===== config.mk =====
export PLATFORM = asap7
export DESIGN_NAME = fault_monitor
export DESIGN_NICKNAME = d
export VERILOG_FILES = /design/src/rtl/washer_pkg.sv /design/src/rtl/tach_edge_detect.sv /design/src/rtl/fault_monitor.sv
export SDC_FILE = /design/constraint.sdc
export NUM_CORES = 1
export LEC_CHECK = 0
export ABC_AREA = 1
export BUFFER_PORTS_ARGS = -buffer_cell BUFx4_ASAP7_75t_R
export CORE_MARGIN = 1.5
export CORE_UTILIZATION = 50
export CORNER = TC
export DETAILED_ROUTE_END_ITERATION = 10
export GPL_TIMING_DRIVEN = 0
export PLACE_DENSITY = 0.72
export SYNTH_ARGS = -nofsm -noshare
export SYNTH_HDL_FRONTEND = slang
export SYNTH_SLANG_ARGS = --single-unit

===== constraint.sdc =====
# times in ps, capacitances in fF
create_clock -name clock -period 380 [get_ports clock]
set_input_delay 38 -clock clock [delete_from_list [all_inputs] [get_ports clock]]
set_output_delay 38 -clock clock [all_outputs]
set_load 1 [all_outputs]

===== src/rtl/washer_pkg.sv =====
// Shared washer definitions: controller state encodings,
// fault codes and monitor FSM states.
package washer_pkg;

    localparam logic [8:0] ST_IDLE  = 9'b0_0000_0001;
    localparam logic [8:0] ST_FILL  = 9'b0_0000_0010;
    localparam logic [8:0] ST_WASH  = 9'b0_0000_0100;
    localparam logic [8:0] ST_DRAIN = 9'b0_0000_1000;
    localparam logic [8:0] ST_RINSE = 9'b0_0001_0000;
    localparam logic [8:0] ST_SPIN  = 9'b0_0010_0000;
    localparam logic [8:0] ST_DONE  = 9'b0_0100_0000;
    localparam logic [8:0] ST_PAUSE = 9'b0_1000_0000;
    localparam logic [8:0] ST_ERROR = 9'b1_0000_0000;

    localparam logic [1:0] FC_NONE     = 2'd0;
    localparam logic [1:0] FC_SENSOR   = 2'd1;
    localparam logic [1:0] FC_PRESSURE = 2'd2;
    localparam logic [1:0] FC_MOTOR    = 2'd3;

    typedef enum logic [1:0] {
        M_OFF,
        M_FILL,
        M_MOTOR
    } mon_state_t;

    function automatic logic [7:0] abs_diff(
        input logic [7:0] a,
        input logic [7:0] b
    );
        return (a > b) ? a - b : b - a;
    endfunction

endpackage


===== src/rtl/tach_edge_detect.sv =====
// Two-flop synchronizer for the asynchronous tach input
// followed by a single-cycle rising-edge pulse.
module tach_edge_detect (
    input  logic clock,
    input  logic reset,
    input  logic async_in,
    output logic rise_pulse
);

    logic [1:0] sync_q;
    logic       prev_q;

    always_ff @(posedge clock) begin
        if (reset) begin
            sync_q <= '0;
            prev_q <= 1'b0;
        end else begin
            sync_q <= {sync_q[0], async_in};
            prev_q <= sync_q[1];
        end
    end

    assign rise_pulse = sync_q[1] & ~prev_q;

endmodule


===== src/rtl/fault_monitor.sv =====
// Washer fault monitor: fill-rate, motor-tach and level-sensor
// plausibility checks with sticky flags and first-fault code.
module fault_monitor
    import washer_pkg::*;
#(
    parameter int unsigned FILL_WINDOW   = 64,
    parameter logic [7:0]  FILL_MIN_RISE = 8'd4,
    parameter int unsigned TACH_WINDOW   = 100,
    parameter logic [7:0]  TACH_MIN      = 8'd3,
    parameter logic [7:0]  TACH_MIN_SPIN = 8'd6,
    parameter logic [7:0]  SENSOR_DELTA  = 8'd16,
    parameter int unsigned PERSIST       = 8
) (
    input  logic       clock,
    input  logic       reset,
    input  logic [8:0] state,
    input  logic       water_filling,
    input  logic [7:0] level_a,
    input  logic [7:0] level_b,
    input  logic       motor_tach,
    input  logic       clear_faults,
    output logic       sig_Motor_Failure,
    output logic       sig_Low_Water_Pressure,
    output logic       sig_Sensor_Malfunction,
    output logic [1:0] fault_code,
    output logic       fault_active
);

    localparam int FW = (FILL_WINDOW > 1) ? $clog2(FILL_WINDOW) : 1;
    localparam int TW = (TACH_WINDOW > 1) ? $clog2(TACH_WINDOW) : 1;
    localparam int PW = $clog2(PERSIST + 1);

    localparam logic [FW-1:0] FILL_LAST = FW'(FILL_WINDOW - 1);
    localparam logic [TW-1:0] TACH_LAST = TW'(TACH_WINDOW - 1);
    localparam logic [PW-1:0] PERS_LAST = PW'(PERSIST - 1);
    localparam logic [PW-1:0] PERS_MAX  = PW'(PERSIST);

    mon_state_t    mon_q;
    mon_state_t    mon_d;
    logic [8:0]    state_q;
    logic [FW-1:0] fill_cnt_q;
    logic [TW-1:0] tach_cnt_q;
    logic [7:0]    baseline_q;
    logic [7:0]    edges_q;
    logic [PW-1:0] pers_q;
    logic          motor_q;
    logic          press_q;
    logic          sensor_q;
    logic [1:0]    code_q;

    logic       rise;
    logic       motor_st;
    logic       restart;
    logic       fill_end;
    logic       tach_end;
    logic       mismatch;
    logic [7:0] fill_rise;
    logic [7:0] edges_sum;
    logic [7:0] tach_thr;
    logic       set_press;
    logic       set_motor;
    logic       set_sensor;

    tach_edge_detect u_tach (
        .clock      (clock),
        .reset      (reset),
        .async_in   (motor_tach),
        .rise_pulse (rise)
    );

    assign motor_st = (state == ST_WASH)
                   || (state == ST_RINSE)
                   || (state == ST_SPIN);

    // IDLE overrides the valve command so nothing but the
    // sensor check can raise a flag while the washer is idle.
    always_comb begin
        mon_d = M_OFF;
        if (state == ST_IDLE) begin
            mon_d = M_OFF;
        end else if (water_filling) begin
            mon_d = M_FILL;
        end else if (motor_st) begin
            mon_d = M_MOTOR;
        end
    end

    always_ff @(posedge clock) begin
        if (reset) begin
            mon_q   <= M_OFF;
            state_q <= '0;
        end else begin
            mon_q   <= mon_d;
            state_q <= state;
        end
    end

    assign restart = (mon_d != mon_q) || (state != state_q);

    assign fill_rise = (level_a >= baseline_q)
                     ? level_a - baseline_q : 8'd0;
    assign fill_end  = (fill_cnt_q == FILL_LAST);
    assign tach_end  = (tach_cnt_q == TACH_LAST);
    assign edges_sum = (edges_q == 8'hFF)
                     ? 8'hFF : edges_q + {7'd0, rise};
    assign tach_thr  = (state == ST_SPIN) ? TACH_MIN_SPIN : TACH_MIN;
    assign mismatch  = abs_diff(level_a, level_b) > SENSOR_DELTA;

    assign set_press = !restart && (mon_d == M_FILL) && fill_end
                    && (fill_rise < FILL_MIN_RISE) && !press_q;
    assign set_motor = !restart && (mon_d == M_MOTOR) && tach_end
                    && (edges_sum < tach_thr) && !motor_q;
    assign set_sensor = mismatch && (pers_q == PERS_LAST) && !sensor_q;

    always_ff @(posedge clock) begin
        if (reset) begin
            fill_cnt_q <= '0;
            tach_cnt_q <= '0;
            edges_q    <= '0;
            baseline_q <= '0;
        end else if (clear_faults || restart || mon_d == M_OFF) begin
            fill_cnt_q <= '0;
            tach_cnt_q <= '0;
            edges_q    <= '0;
            baseline_q <= level_a;
        end else if (mon_d == M_FILL) begin
            if (fill_end) begin
                fill_cnt_q <= '0;
                if (fill_rise >= FILL_MIN_RISE) begin
                    baseline_q <= level_a;
                end
            end else begin
                fill_cnt_q <= fill_cnt_q + FW'(1);
            end
        end else begin
            if (tach_end) begin
                tach_cnt_q <= '0;
                edges_q    <= '0;
            end else begin
                tach_cnt_q <= tach_cnt_q + TW'(1);
                edges_q    <= edges_sum;
            end
        end
    end

    always_ff @(posedge clock) begin
        if (reset) begin
            pers_q <= '0;
        end else if (clear_faults || !mismatch) begin
            pers_q <= '0;
        end else if (pers_q != PERS_MAX) begin
            pers_q <= pers_q + PW'(1);
        end
    end

    always_ff @(posedge clock) begin
        if (reset || clear_faults) begin
            motor_q  <= 1'b0;
            press_q  <= 1'b0;
            sensor_q <= 1'b0;
            code_q   <= FC_NONE;
        end else begin
            if (set_sensor) sensor_q <= 1'b1;
            if (set_press)  press_q  <= 1'b1;
            if (set_motor)  motor_q  <= 1'b1;
            if (code_q == FC_NONE) begin
                if (set_sensor) begin
                    code_q <= FC_SENSOR;
                end else if (set_press) begin
                    code_q <= FC_PRESSURE;
                end else if (set_motor) begin
                    code_q <= FC_MOTOR;
                end
            end
        end
    end

    assign sig_Motor_Failure      = motor_q;
    assign sig_Low_Water_Pressure = press_q;
    assign sig_Sensor_Malfunction = sensor_q;
    assign fault_code             = code_q;
    assign fault_active           = motor_q | press_q | sensor_q;

endmodule


Yosys cells after proc, flatten, opt, wreduce, memory -nomap -nowiden
Index checks and enable logic that the tools add are counted.
{"block": "word_totals", "ff_bits": 52, "inputBits": 30, "out_inout_bits": 6, "wordCells": 92}
{"block": "classes", "add_sub_neg": 7, "magnitude_cmp": 6, "n_eq_ne": 13, "n_mux": 17, "n_bitwise": 4, "reduce_logical": 32}
{"cell": "$mux 8", "n": 8}
{"cell": "$sub 8x8->8", "n": 3}
{"cell": "$mux 2", "n": 6}
{"cell": "$logic_and 1x1->1", "n": 10}
{"cell": "$eq 9x1->1 const B", "n": 1}
{"cell": "$eq 9x3->1 const B", "n": 1}
{"cell": "$eq 9x5->1 const B", "n": 1}
{"cell": "$eq 9x6->1 const B", "n": 1}
{"cell": "$ne 9x9->1", "n": 1}
{"cell": "$add 8x1->8", "n": 1}
{"cell": "$eq 8x8->1 const B", "n": 1}
{"cell": "$ge 8x3->1 const B", "n": 1}
{"cell": "$ge 8x8->1", "n": 1}
{"cell": "$gt 8x5->1 const B", "n": 1}
{"cell": "$gt 8x8->1", "n": 1}
{"cell": "$lt 8x3->1", "n": 1}
{"cell": "$lt 8x3->1 const B", "n": 1}
{"cell": "$add 7x1->7 const B", "n": 1}
{"cell": "$eq 7x7->1 const B", "n": 1}
{"cell": "$logic_or 1x1->1", "n": 7}
{"cell": "$mux 7", "n": 1}
{"cell": "$add 6x1->6 const B", "n": 1}
{"cell": "$eq 6x6->1 const B", "n": 1}
{"cell": "$mux 6", "n": 1}
{"cell": "17 further kinds", "n": 26}

Depth between registers and ports, before layout
Gate-level depths: netlist (run 1).
{"block": "depth", "depth_word": 16, "ltp_mapped": 16, "ltp_nobuf": 16}

Cells and area by module
From an unflattened synthesis (run 1), not the netlist that was laid out.
{"block": "unflattened", "cells_unflattened": 508, "hier_area_um2": 57.883}
{"mod": "fault_monitor", "n_inst": 1, "cells_each": 499, "area_each_um2": 56.570}
{"mod": "tach_edge_detect", "n_inst": 1, "cells_each": 9, "area_each_um2": 1.312}

Worst setup path before layout (run 1)
No wires, ideal clock.
{"block": "synth_path", "path_type": "input port to flip-flop", "start": "input port state[1]", "end": "register baseline_q[3]", "setup_ps": 20.2, "arrival_time_ps": 330.0, "required_ps": 359.8, "slack_ps": 29.8, "cell_stages": 14, "cell_sequence": "INVx2 NAND2x2 NOR2x1 NAND2x1 OAI21x1 NOR2x1 NOR3x2 AND3x1 AND3x4 BUFx12f OAI21x1 BUFx6f AND2x4 NOR2x2"}
{"block": "synth_between", "elab_chain_len": 12, "elab_cells_between_ends": 21, "classes_between": "7 x eq/ne; 4 x mux; 10 x reduce/logical"}
{"item": "start: declaration", "line_no": "fault_monitor.sv:16", "source": "input logic [8:0] state,"}
{"item": "$eq 9x3->1 / $eq 9x5->1 (equally long branches)", "line_no": "fault_monitor.sv:71, fault_monitor.sv:72"}
{"item": "$logic_or 1x1->1", "line_no": "fault_monitor.sv:72", "source": "|| (state == ST_RINSE)"}
{"item": "$logic_or 1x1->1", "line_no": "fault_monitor.sv:73", "source": "|| (state == ST_SPIN);"}
{"item": "$mux 2", "line_no": "fault_monitor.sv:83", "source": "end else if (motor_st) begin"}
{"item": "$mux 2", "line_no": "fault_monitor.sv:81", "source": "end else if (water_filling) begin"}
{"item": "$mux 2", "line_no": "fault_monitor.sv:79", "source": "if (state == ST_IDLE) begin"}
{"item": "$ne 2x2->1", "line_no": "fault_monitor.sv:98", "source": "assign restart = (mon_d != mon_q) || (state != state_q);"}
{"item": "$logic_or 1x1->1", "line_no": "fault_monitor.sv:98"}
{"item": "$logic_or 1x1->1 (2 in series)", "line_no": "fault_monitor.sv:121", "source": "end else if (clear_faults || restart || mon_d == M_OFF) begin"}
{"item": "$reduce_bool 2->1 (no line)"}
{"item": "$reduce_and 3->1 (no line)"}
{"item": "end signal: assignment", "line_no": "fault_monitor.sv:125", "source": "baseline_q <= level_a;"}
{"item": "end signal: assignment", "line_no": "fault_monitor.sv:130", "source": "baseline_q <= level_a;"}
{"item": "end: declaration", "line_no": "fault_monitor.sv:43", "source": "logic [7:0] baseline_q;"}
Parallel ways exist; a longest one is shown, timed or not.
A chain may end at the register's enable or synchronous reset.

Final worst setup path (run 1)
{"block": "layout_path", "start": "register baseline_q[6]", "end": "register baseline_q[2]"}
{"block": "layout_between", "elab_chain_len": 5, "elab_cells_between_ends": 6, "classes_between": "1 x add/sub; 2 x order compare; 1 x mux; 2 x reduce/logical"}
{"item": "$sub 8x8->8 / $ge 8x8->1 (equally long branches)", "line_no": "fault_monitor.sv:101, fault_monitor.sv:100"}
{"item": "$mux 8 *", "line_no": "fault_monitor.sv:101", "source": "? level_a - baseline_q : 8'd0;"}
{"item": "$ge 8x3->1 *", "line_no": "fault_monitor.sv:129", "source": "if (fill_rise >= FILL_MIN_RISE) begin"}
{"item": "$reduce_bool 2->1 (no line) *"}
{"item": "$reduce_and 3->1 (no line) *"}
Every way passes the cells marked *; elsewhere a longest branch is shown, timed or not.

==> summary.md, run 1 <==
| Metric | Value |
|---|---|
| Status | finished, final reports clean |
| Largest net degree at the start of global routing | 15 |
| Area grow syn2layout | 11.1% |
| Antenna-violating nets left | 0 |
| DRC violations left | 0 |
| CTS tree | built |
| Initial DRC count | 45 |
| Gr ovfl total | 0 |
| Post-synth top area cell | DFFHQNx1 |
| Via density per instance | ~6.0 |
| Post-cts gate resize count | 0 |
| Latest clock arrival within the worst-skew pair | between 50 and 60 ps |
| Synth warnings | 1 |
| Lkg Pwr | 54.4 nW |
| Cell at the root of the clock tree | BUFx4 |
| Commonest non-fill, non-tap cell in the layout | INVx1 |
| Share of the synthesized area in the top cell type | between 20% and 30% |
| Worst-case vdd ir drop | around 2.8 mV |
| Slew headroom | between 70% and 80% |
| Syn nets | around 550 |
| Worst Path Required | 430 ps |
| Vias | ~3800 |
| Initial Util | roughly half |
| Post-synthesis cell count | 515 |
| CORE AREA | approximately 110 um2 |
| Reg clk slew, reported paths | about 28 ps |
| Final Non-Filler Cells | around 640 |
| H-tree levels | 2 |
| Die width | between 10 and 15 um |
| Slew Limit Fails | 0 |
| Die area | ~190 um2 |
| Vias in the first global route | 3694 |
| Worst Skew | ~4.3 ps |
| Power, Total | 355 uW |
| Max_cap viols | 0 |
| Commonest cells after routing, fill and taps aside | INVx1 (88), NOR2x1 (72), NAND2x1 (62) |
| Crit path DAT | roughly 400 ps |
| Final Hold Violating Endpoints | 0 |
| Critical path type | flip-flop to flip-flop |
| Reg2reg start | baseline_q[6] |
| Synthesized area | between 50 and 60 um2 |
| Height of the die | roughly 14 um |
| Share of layout cells above drive strength 1 | 27.3% |
| Wirelength per Cell | 1.45 um |
| Critical Path Start | baseline_q[6] |
| Max Clk Rate | between 2000 and 3000 MHz |
| Power Density | 5390 mW/mm2 |
| IO Pins | 36 |
| CP endpoint kind | flip-flop |
| Worst-margin pin slew | 90.3 ps |
| TritonCTS buffer count | 5 |
| Yosys cell types | 35 |
| Crit start category | flip-flop |
| Inst Count DP | around 630 |
| PortBufs | 34 |
| Drt first pass iters | 2 |
| Flip-flop and latch count after synthesis | between 50 and 60 |
| Area contributors post-synth | DFFHQNx1 (26%), NOR2x1 (11%), NAND2x1 (9.2%), OAI21x1 (8.1%), XOR2x2 (7.3%) |
| Crit-path max FO | 10 |
| HP Class | input pin to flip-flop |
| Cts hold-fix bufs | 0 |
| First-pass GRT wire length | around 1600 um |
| Hold Crit Start | motor_tach |
| Min Tclk post-route | approximately 350 ps |
| GRT Total Usage | slightly above 6% |
| Period utilisation layout | 93.0% |
| Filler instances | 650 |
| Clock Path Buffers | 2 |
| Antenna diodes | 0 |
| RSZ-0062 raised after global routing | no |
| Endpoints failing setup | 0 |
| GPL Wtd Cong | just over 0.5 |
| Nets | a little under 600 |
| HPWL after DPL | about 800 um |
| Clock Sink Count | 52 |
| Seq/Total Area, Yosys | about a quarter |
| Final wirelength | just over 900 um |
| Row count | 39 |
| Syn avg cell area | ~0.12 um2 |
critical path: stages (launching register included):
cell and delay, ps:
DFFHQNx1 60, INVx1 21, NAND2x1 21, NAND2x1 27
NOR2x1 22, AOI21x1 17, OAI21x1 14, XOR2x2 34
NOR2x1 10, AOI21x1 19, INVx1 13, OAI21x1 25
BUFx6f 31, OAI21x1 16, NOR2x2 11
registers in the layout (all words and copies together), names as in the netlist:
name                    cells
fault_code                  2
mon_q                       2
fill_cnt_q                  6
baseline_q                  8
sig_Low_Water_Pressure      1
u_tach.sync_q               2
state_q                     9
u_tach.prev_q               1
tach_cnt_q                  7
pers_q                      4
edges_q                     8
sig_Motor_Failure           1
sig_Sensor_Malfunction      1
synthesized netlist by cell type:
master    number
AND5x1         1
NAND2x1       62
AND4x1         2
BUFx3          1
AOI22x1        1
BUFx6f         2
NAND2x2        6
AOI211x1       1
OR2x2          4
OA21x2         5
DFFHQNx1      52
OR3x1          5
BUFx12f        1
AND3x4         1
NOR2x1        72
INVx6          1
AO21x1        14
NOR3x2         1
INVx4          2
BUFx2          3
NOR2x2        12
AO22x1         7
AND3x1        19
AND2x2        26
INVx3          1
OAI21x1       41
XNOR2x2        6
AND2x4         2
AO21x2         2
INVx2          7
AOI21x1       28
NAND3x1        9
INVx1         88
XOR2x2        27
NOR3x1         3
where the power goes:
| part | leakage (nW) | internal (mW) | switching [mW] | total (mW) |
|---|---|---|---|---|
| sequential | 11.6 | 0.163 | 0.00221 | 0.166 |
| clock | 0.870 | 0.0337 | 0.0493 | 0.0830 |
| combinational | 42.0 | 0.0448 | 0.0615 | 0.106 |
| total | 54.4 | 0.242 | 0.113 | 0.355 |
final timing paths:
| check | endpoint | slack, ps | cells after the start |
|---|---|---|---|
| setup / recovery | baseline_q[2] | 27 | 14 |
| hold / removal | u_tach.sync_q[0] | 5 | 2 |
| setup reg to reg | baseline_q[2] | 27 | 14 |
| hold reg to reg | u_tach.sync_q[1] | 49 | 1 |
kinds of logic after synthesis:
family	count (synthesis)	synth area share [%]
flops	52	25.6
simple gates	225	37.3
compound gates	99	18.9
xor+xnor	33	8.93
buf+inv	106	9.25
layout make-up:
| cell class | count | area (um2) | share of cell area, % |
|---|---|---|---|
| well taps | 78 | 2.27 | 3.45 |
| plain buffers | 7 | 0.860 | 1.31 |
| inverters | 99 | 4.62 | 7.02 |
| clock buffers | 7 | 0.744 | 1.13 |
| repair buffers | 35 | 3.56 | 5.40 |
| multi-input cells | 357 | 38.6 | 58.7 |
| flip-flops and latches | 52 | 15.2 | 23.0 |
timing repair:
action | in CTS | in global routing
endpoints found under the setup margin | 0 | 8
setup buffers | 0 | 1
hold endpoints to repair | 0 | 0
stage by stage:
stage	worst slack (ps)	setup TNS (ps)	hold WS, ps	cell area (um2)	utilization (%)
floorplan	29.8	0	37.7	59.3	-
global placement	-24.9	-176	49.5	65.0	56.9
detailed placement	-25.1	-206	49.5	65.0	56.9
CTS	14.2	0	3.73	65.8	57.5
global route	7.19	0	1.87	65.8	57.6
finish	26.7	0	4.85	65.8	57.6
metal layers:
layer | wire length, um | track usage, %
M2 | 378 | 13.6
M7 | 0 | 0
M6 | 0 | 0
M5 | 25 | 1.25
M3 | 459 | 12.5
M4 | 59 | 1.89
No activity file was read; power rests on OpenSTA's default activity.
==> run 2: changes to the inputs <==
--- a/config.mk
+++ b/config.mk
@@ -6,13 +6,13 @@
 export NUM_CORES = 1
 export LEC_CHECK = 0
 export ABC_AREA = 1
-export BUFFER_PORTS_ARGS = -buffer_cell BUFx4_ASAP7_75t_R
+export BUFFER_PORTS_ARGS = -buffer_cell BUFx2_ASAP7_75t_R
 export CORE_MARGIN = 1.5
 export CORE_UTILIZATION = 50
 export CORNER = TC
 export DETAILED_ROUTE_END_ITERATION = 10
 export GPL_TIMING_DRIVEN = 0
-export PLACE_DENSITY = 0.72
+export PLACE_DENSITY = 0.7
 export SYNTH_ARGS = -nofsm -noshare
 export SYNTH_HDL_FRONTEND = slang
 export SYNTH_SLANG_ARGS = --single-unit
==> run 2 against run 1 <==
Design area fell by 0.66%. Critical path depth unchanged. Hold slack got worse by 2.6 ps. Utilization down 0.38 points. Via count up 0.90%. Combinational power about the same. Clock skew shrank 0.81 ps. First-iteration DRC count shrank 27%. Register-to-register slack improved by 6 ps.
==> summary.md, run 2 (synthesis results as in run 1) <==
| Metric | Value |
|---|---|
| Filler instances | 664 (+2.2%) |
| Worst-case vdd ir drop | 3.82 mV (+37%) |
| Final Hold Violating Endpoints | 0 (unchanged) |
| Commonest non-fill, non-tap cell in the layout | INVx1 |
| M4 Use GR | 1.93% (+0.041 points) |
| Worst-margin pin slew | 89.3 ps (-1.02 ps) |
| Height of the die | 13.9 um (unchanged) |
| Ordered cell list for the critical path | INVx1 -> NAND2x1 -> NAND2x1 -> NOR2x1 -> AOI21x1 -> OAI21x1 -> XOR2x2 -> NOR2x1 -> AOI21x1 -> INVx1 -> OAI21x1 -> BUFx6f -> OAI21x1 -> NOR2x2 |
| Slowest cell on the critical path | DFFHQNx1 |
| Max_cap viols | 0 (unchanged) |
| Initial DRC count | 33 (-27%) |
| CTS tree | built |
| Post-layout util | 57.2% (-0.38 points) |
| Row count | 39 (unchanged) |
| Grt M2 use | 13.7% (+0.076 points) |
| Status | finished, final reports clean |
| Initial Util | 51.9% (unchanged) |
| HP Class | input pin to flip-flop |
| Vias in the first global route | 3731 (+1.0%) |
| Largest Register | state_q |
| GRT M3 Usage | 12.2% (-0.31 points) |
| Buf+Inv Stages, Crit Path | 3 (unchanged) |
| HPWL after DPL | 799 um (about the same) |
| Wirelength per Cell | 1.45 um (-0.36%) |
| Commonest cells after routing, fill and taps aside | INVx1 (88), NOR2x1 (72), NAND2x1 (62) |
| Antenna-violating nets left | 0 (unchanged) |
| GRT Total Usage | 6.04% (about the same) |
| Clock Sink Count | 52 (unchanged) |
| Top flop regs | state_q (9), baseline_q (8), edges_q (8) |
| Gr ovfl total | 0 (unchanged) |
| PortBufs | 34 (unchanged) |
| Latest clock arrival within the worst-skew pair | 59 ps (about the same) |
| CORE AREA | 114 um2 (unchanged) |
| GRT Max-Usage Layer | M2 |
| First-pass GRT wire length | 1600 um (+0.25%) |
| Nets | 589 (+0.34%) |
| Cell at the root of the clock tree | BUFx4 |
| RSZ-0062 raised after global routing | no |
| GPL Wtd Cong | 0.517 (+1.4%) |
| Antenna diodes | 0 (unchanged) |
| Min Hold Slack | 2.28 ps (-2.58 ps) |
| Min Tclk post-route | 347 ps (-5.97 ps) |
| Area grow syn2layout | 10.4% |
| Place WS | -24.2 ps (+0.954 ps) |
| Via density per instance | 6.00 (+0.42%) |
| Share of layout cells above drive strength 1 | 27.7% (+0.39 points) |
| CP top delay family | simple AND/OR/NAND/NOR gates |
| Vias | 3826 (+0.90%) |
| Final wirelength | 922 um (+0.11%) |
| Lkg Pwr | 53.3 nW (-2.0%) |
| Worst Skew | 3.46 ps (-0.810 ps) |
| Worst Path Required | 430 ps (about the same) |
| Max Clk Rate | 2880 MHz (+1.7%) |
| Crit-path max FO | 10 (unchanged) |
| Clock Path Buffers | 2 (unchanged) |
| Period utilisation layout | 91.4% (-1.6 points) |
| Critical path type | flip-flop to flip-flop |
| CP max stage delay | 59 ps (about the same) |
| Reg clk slew, reported paths | 28 ps (about the same) |
| IO Pins | 36 (unchanged) |
| Setup TNS Final | 0 ps (unchanged) |
| Slew Limit Fails | 0 (unchanged) |
| Max reg flops | 9 (unchanged) |
| Endpoints failing setup | 0 (unchanged) |
| Largest net degree at the start of global routing | 16 (+1) |
| CP endpoint kind | flip-flop |
| Power Density | 5780 mW/mm2 (+7.3%) |
| Crit start category | flip-flop |
| Crit path DAT | 397 ps (-6 ps) |
| Die width | 13.9 um (unchanged) |
| Slew headroom | 72.1% (+0.32 points) |
| H-tree levels | 2 (unchanged) |
| Setup ws final | 32.6 ps (+5.97 ps) |
| Die area | 193 um2 (unchanged) |
| DRC violations left | 0 (unchanged) |
| Most Frequent Cell on Critical Path | OAI21x1 |
| Drt first pass iters | 4 (+2) |
| TritonCTS buffer count | 5 (unchanged) |
[run 2: changes by cell type in the layout (fill, tap and decap cells not counted), sizes merged]
cell  change
BUF       +3
[run 2: worst reg2reg max path, stage delays in order (launching register included)]
cell      delay (ps)
DFFHQNx1          59
INVx1             21
NAND2x1           20
NAND2x1           27
NOR2x1            23
AOI21x1           18
OAI21x1           14
XOR2x2            34
NOR2x1            10
AOI21x1           17
INVx1             12
OAI21x1           24
BUFx6f            32
OAI21x1           17
NOR2x2            11
[run 2: layout make-up]
type	count	area (um2)	area share [%]
plain buffers	7	0.860	1.32
clock buffers	8	1.14	1.74
inverters	99	4.62	7.07
multi-input cells	357	38.6	59.1
flip-flops and latches	52	15.2	23.2
well taps	78	2.27	3.48
repair buffers	37	2.73	4.17
[run 2: final timing paths]
| check | start | endpoint | slack (ps) | cells past startpoint |
|---|---|---|---|---|
| setup / recovery | baseline_q[6] | baseline_q[2] | 33 | 14 |
| setup reg to reg | baseline_q[6] | baseline_q[2] | 33 | 14 |
| hold / removal | state[3] | state_q[3] | 2 | 3 |
| hold reg to reg | u_tach.sync_q[0] | u_tach.sync_q[1] | 50 | 1 |
[run 2: per-layer routing]
| metal | vias to the layer above | share of wire (%) | routed length [um] |
|---|---|---|---|
| M6 | 0 | 0 | 0 |
| M7 | - | 0 | 0 |
| M1 | 1679 | - | - |
| M2 | 2018 | 42 | 384 |
| M5 | 0 | 3.0 | 28 |
| M3 | 103 | 49 | 456 |
| M4 | 26 | 5.6 | 52 |
[run 2: repair_timing]
item                                   CTS  global route
hold buffers                             1             0
resized for setup                        0             0
endpoints found under the hold margin    1             0
setup endpoints to repair                0             8
setup buffers                            0             2
[run 2: metrics by stage]
stage	instances	instance area [um2]	power (mW)
floorplan	515	59.3	0.260
global placement	627	64.0	0.275
detailed placement	627	64.0	0.276
CTS	636	65.2	0.381
global route	638	65.4	0.391
finish	638	65.4	0.378
[run 2: report_power, final]
group	leakage [nW]	switching [mW]	internal, mW
registers	11.6	0.00223	0.163
clock network	1.52	0.0521	0.0575
logic	40.2	0.0610	0.0421
==> run 3: changes to the inputs <==
--- a/config.mk
+++ b/config.mk
@@ -6,13 +6,15 @@
 export NUM_CORES = 1
 export LEC_CHECK = 0
 export ABC_AREA = 1
-export BUFFER_PORTS_ARGS = -buffer_cell BUFx2_ASAP7_75t_R
+export CELL_PAD_IN_SITES_DETAIL_PLACEMENT = 1
+export CELL_PAD_IN_SITES_GLOBAL_PLACEMENT = 2
 export CORE_MARGIN = 1.5
-export CORE_UTILIZATION = 50
+export CORE_UTILIZATION = 41
 export CORNER = TC
 export DETAILED_ROUTE_END_ITERATION = 10
+export DONT_BUFFER_PORTS = 1
 export GPL_TIMING_DRIVEN = 0
-export PLACE_DENSITY = 0.7
+export PLACE_DENSITY_LB_ADDON = 0.1
 export SYNTH_ARGS = -nofsm -noshare
 export SYNTH_HDL_FRONTEND = slang
 export SYNTH_SLANG_ARGS = --single-unit
==> run 3 against run 2 <==
Largest cell class unchanged. Highest routed layer unchanged. Critical path depth unchanged. Sequential power about the same. Clock power fell by 16%.
==> summary.md, run 3 (synthesis results as in run 1) <==
| Metric | Value |
|---|---|
| HPWL after DPL | 887 um (+11%) |
| CP top delay family | simple AND/OR/NAND/NOR gates |
| CP max stage delay | 61 ps (about the same) |
| Placed cell area | 61.8 um2 (-3.4%) |
| Reg clk slew, reported paths | 29 ps (about the same) |
| Post-layout util | 45.6% (-12 points) |
| Slew Limit Fails | 0 (unchanged) |
| Min Hold Slack | 4.31 ps (+2.03 ps) |
| Cell at the root of the clock tree | BUFx4 |
| Power, Total | 359 uW (-5.1%) |
| Area of the multi-input gates | 38.6 um2 (unchanged) |
| Hold Path Depth | 3 (unchanged) |
| Grt M2 use | 14.2% (+0.46 points) |
| Largest net degree at the start of global routing | 16 (unchanged) |
| Drt first pass iters | 2 (-2) |
| Crit-path max FO | 10 (unchanged) |
| H-tree levels | 2 (unchanged) |
| Clock Sink Count | 52 (unchanged) |
| Worst-margin pin slew | 91.5 ps (+2.18 ps) |
| Worst r2r path cells | 14 (unchanged) |
| RSZ-0062 raised after global routing | no |
| Period utilisation layout | 92.4% (+0.98 points) |
| FF-to-FF setup slack | 29 ps (-4 ps) |
| CORE AREA | 142 um2 (+25%) |
| Post-cts gate resize count | 0 (unchanged) |
| Finished Cell Area | 65.0 um2 (-0.65%) |
| Most Frequent Cell on Critical Path | OAI21x1 |
| Filler instances | 988 (+49%) |
| Final Hold Violating Endpoints | 0 (unchanged) |
| Critical path type | flip-flop to flip-flop |
| Share of layout cells above drive strength 1 | 26.9% (-0.78 points) |
| Largest Register | state_q |
| Final wirelength | 1090 um (+18%) |
| Reg area | 15.2 um2 (unchanged) |
| Row count | 44 (+13%) |
| Lkg Pwr | 52.1 nW (-2.2%) |
| Max reg flops | 9 (unchanged) |
| Reg2reg start | baseline_q[6] |
| Initial Util | 41.6% (-10 points) |
| Height of the die | 15.0 um (+8.2%) |
| Die area | 226 um2 (+17%) |
| PortBufs | 0 (-100%) |
| Slowest cell on the critical path | DFFHQNx1 |
| Worst reg2reg endpoint | baseline_q[4] |
| Commonest non-fill, non-tap cell in the layout | INVx1 |
| Ordered cell list for the critical path | INVx1 -> NAND2x1 -> NAND2x1 -> NOR2x1 -> AOI21x1 -> OAI21x1 -> XOR2x2 -> NOR2x1 -> AOI21x1 -> INVx1 -> OAI21x1 -> BUFx6f -> OAI21x1 -> NOR2x2 |
| M4 Use GR | 1.73% (-0.20 points) |
| First-pass GRT wire length | 1810 um (+13%) |
| Area grow syn2layout | 9.64% |
| Slew headroom | 71.4% (-0.68 points) |
| HP Class | input pin to flip-flop |
| Vias | 3914 (+2.3%) |
| Via density per instance | 6.10 (+1.7%) |
| End of the worst hold path | pers_q[3] |
| Endpoints failing setup | 0 (unchanged) |
| Min Tclk post-route | 351 ps (+3.72 ps) |
| Nets | 583 (-1.0%) |
| Crit path DAT | 399 ps (+2 ps) |
| Commonest cells after routing, fill and taps aside | INVx1 (88), NOR2x1 (72), NAND2x1 (62) |
| Vias in the first global route | 3939 (+5.6%) |
| Initial DRC count | 30 (-9.1%) |
| CP endpoint kind | flip-flop |
| Buf+Inv Stages, Crit Path | 3 (unchanged) |
| Status | finished, final reports clean |
| Antenna diodes | 0 (unchanged) |
| GRT Total Usage | 6.07% (+0.025 points) |
| IO Pins | 36 (unchanged) |
| Worst Skew | 4.03 ps (+0.571 ps) |
| GRT M3 Usage | 11.9% (-0.33 points) |
| Worst-case vdd ir drop | 1.93 mV (-50%) |
| GPL Wtd Cong | 0.523 (+1.1%) |
| Top flop regs | state_q (9), baseline_q (8), edges_q (8) |
| Max_cap viols | 0 (unchanged) |
| Die width | 15.0 um (+8.2%) |
| GRT Max-Usage Layer | M2 |
| CTS tree | built |
| Setup TNS Final | 0 ps (unchanged) |
| Power Density | 5520 mW/mm2 (-4.5%) |
| Wirelength per Cell | 1.70 um (+17%) |
| Crit start category | flip-flop |
| Latest clock arrival within the worst-skew pair | 60 ps (+2 ps) |
| TritonCTS buffer count | 5 (unchanged) |
| Max Clk Rate | 2850 MHz (-1.1%) |
| Worst Path Required | 428 ps (-2 ps) |
| Clock Path Buffers | 2 (unchanged) |
| Antenna-violating nets left | 0 (unchanged) |
| Hold Crit Start | clear_faults |
| Gr ovfl total | 0 (unchanged) |
| DRC violations left | 0 (unchanged) |
-- run 3: cell count changes in the layout (fill, tap and decap cells not counted) --
cell,before,now
BUFx2,39,33
BUFx10,0,1
BUFx24,1,0
BUFx4f,1,0
INVx3,1,2
-- run 3: layer usage --
layer | share of wire [%] | wire (um) | up-vias
M6 | 0 | 0 | 0
M5 | 4.0 | 44 | 0
M4 | 4.5 | 49 | 29
M3 | 47 | 508 | 86
M7 | 0 | 0 | -
M1 | - | - | 1666
M2 | 45 | 486 | 2133
-- run 3: worst min-delay path, stage by stage --
cell and delay, ps:
NOR2x1 14, OAI21x1 16, NOR2x1 11
-- run 3: cell type report --
cell class | count | share of cell area (%)
multi-input combinational | 357 | 59.4
timing repair buffer | 31 | 3.52
clock inverter | 1 | 0.112
inverter | 99 | 7.11
clock buffer | 7 | 1.21
sequential | 52 | 23.3
tap | 88 | 3.95
buffer | 7 | 1.32
-- run 3: power by group --
part	total [mW]	switching, mW	leakage [nW]	internal (mW)
logic	0.101	0.0586	39.5	0.0422
clock network	0.0923	0.0536	1.05	0.0387
registers	0.166	0.00225	11.6	0.163
-- run 3: worst max path at each step --
stage                             start             to  cells past startpoint
after global routing      baseline_q[6]  baseline_q[4]                     14
after global placement         state[1]  baseline_q[4]                     14
after floorplan                state[1]  baseline_q[3]                     14
after CTS                 baseline_q[6]  baseline_q[4]                     14
final                     baseline_q[6]  baseline_q[4]                     14
after detailed placement       state[1]  baseline_q[4]                     14
-- run 3: repair_timing --
item,4_1_cts,5_1_grt
setup endpoints to repair,0,8
endpoints found under the hold margin,19,0
hold buffers,29,0
setup buffers,0,2
-- run 3: per-stage QoR --
step / instances / setup slack [ps]
detailed placement: 603 / -8.91
finish: 642 / 28.9
floorplan: 515 / 29.8
CTS: 640 / 4.90
global placement: 603 / -7.15
global route: 642 / 5.97
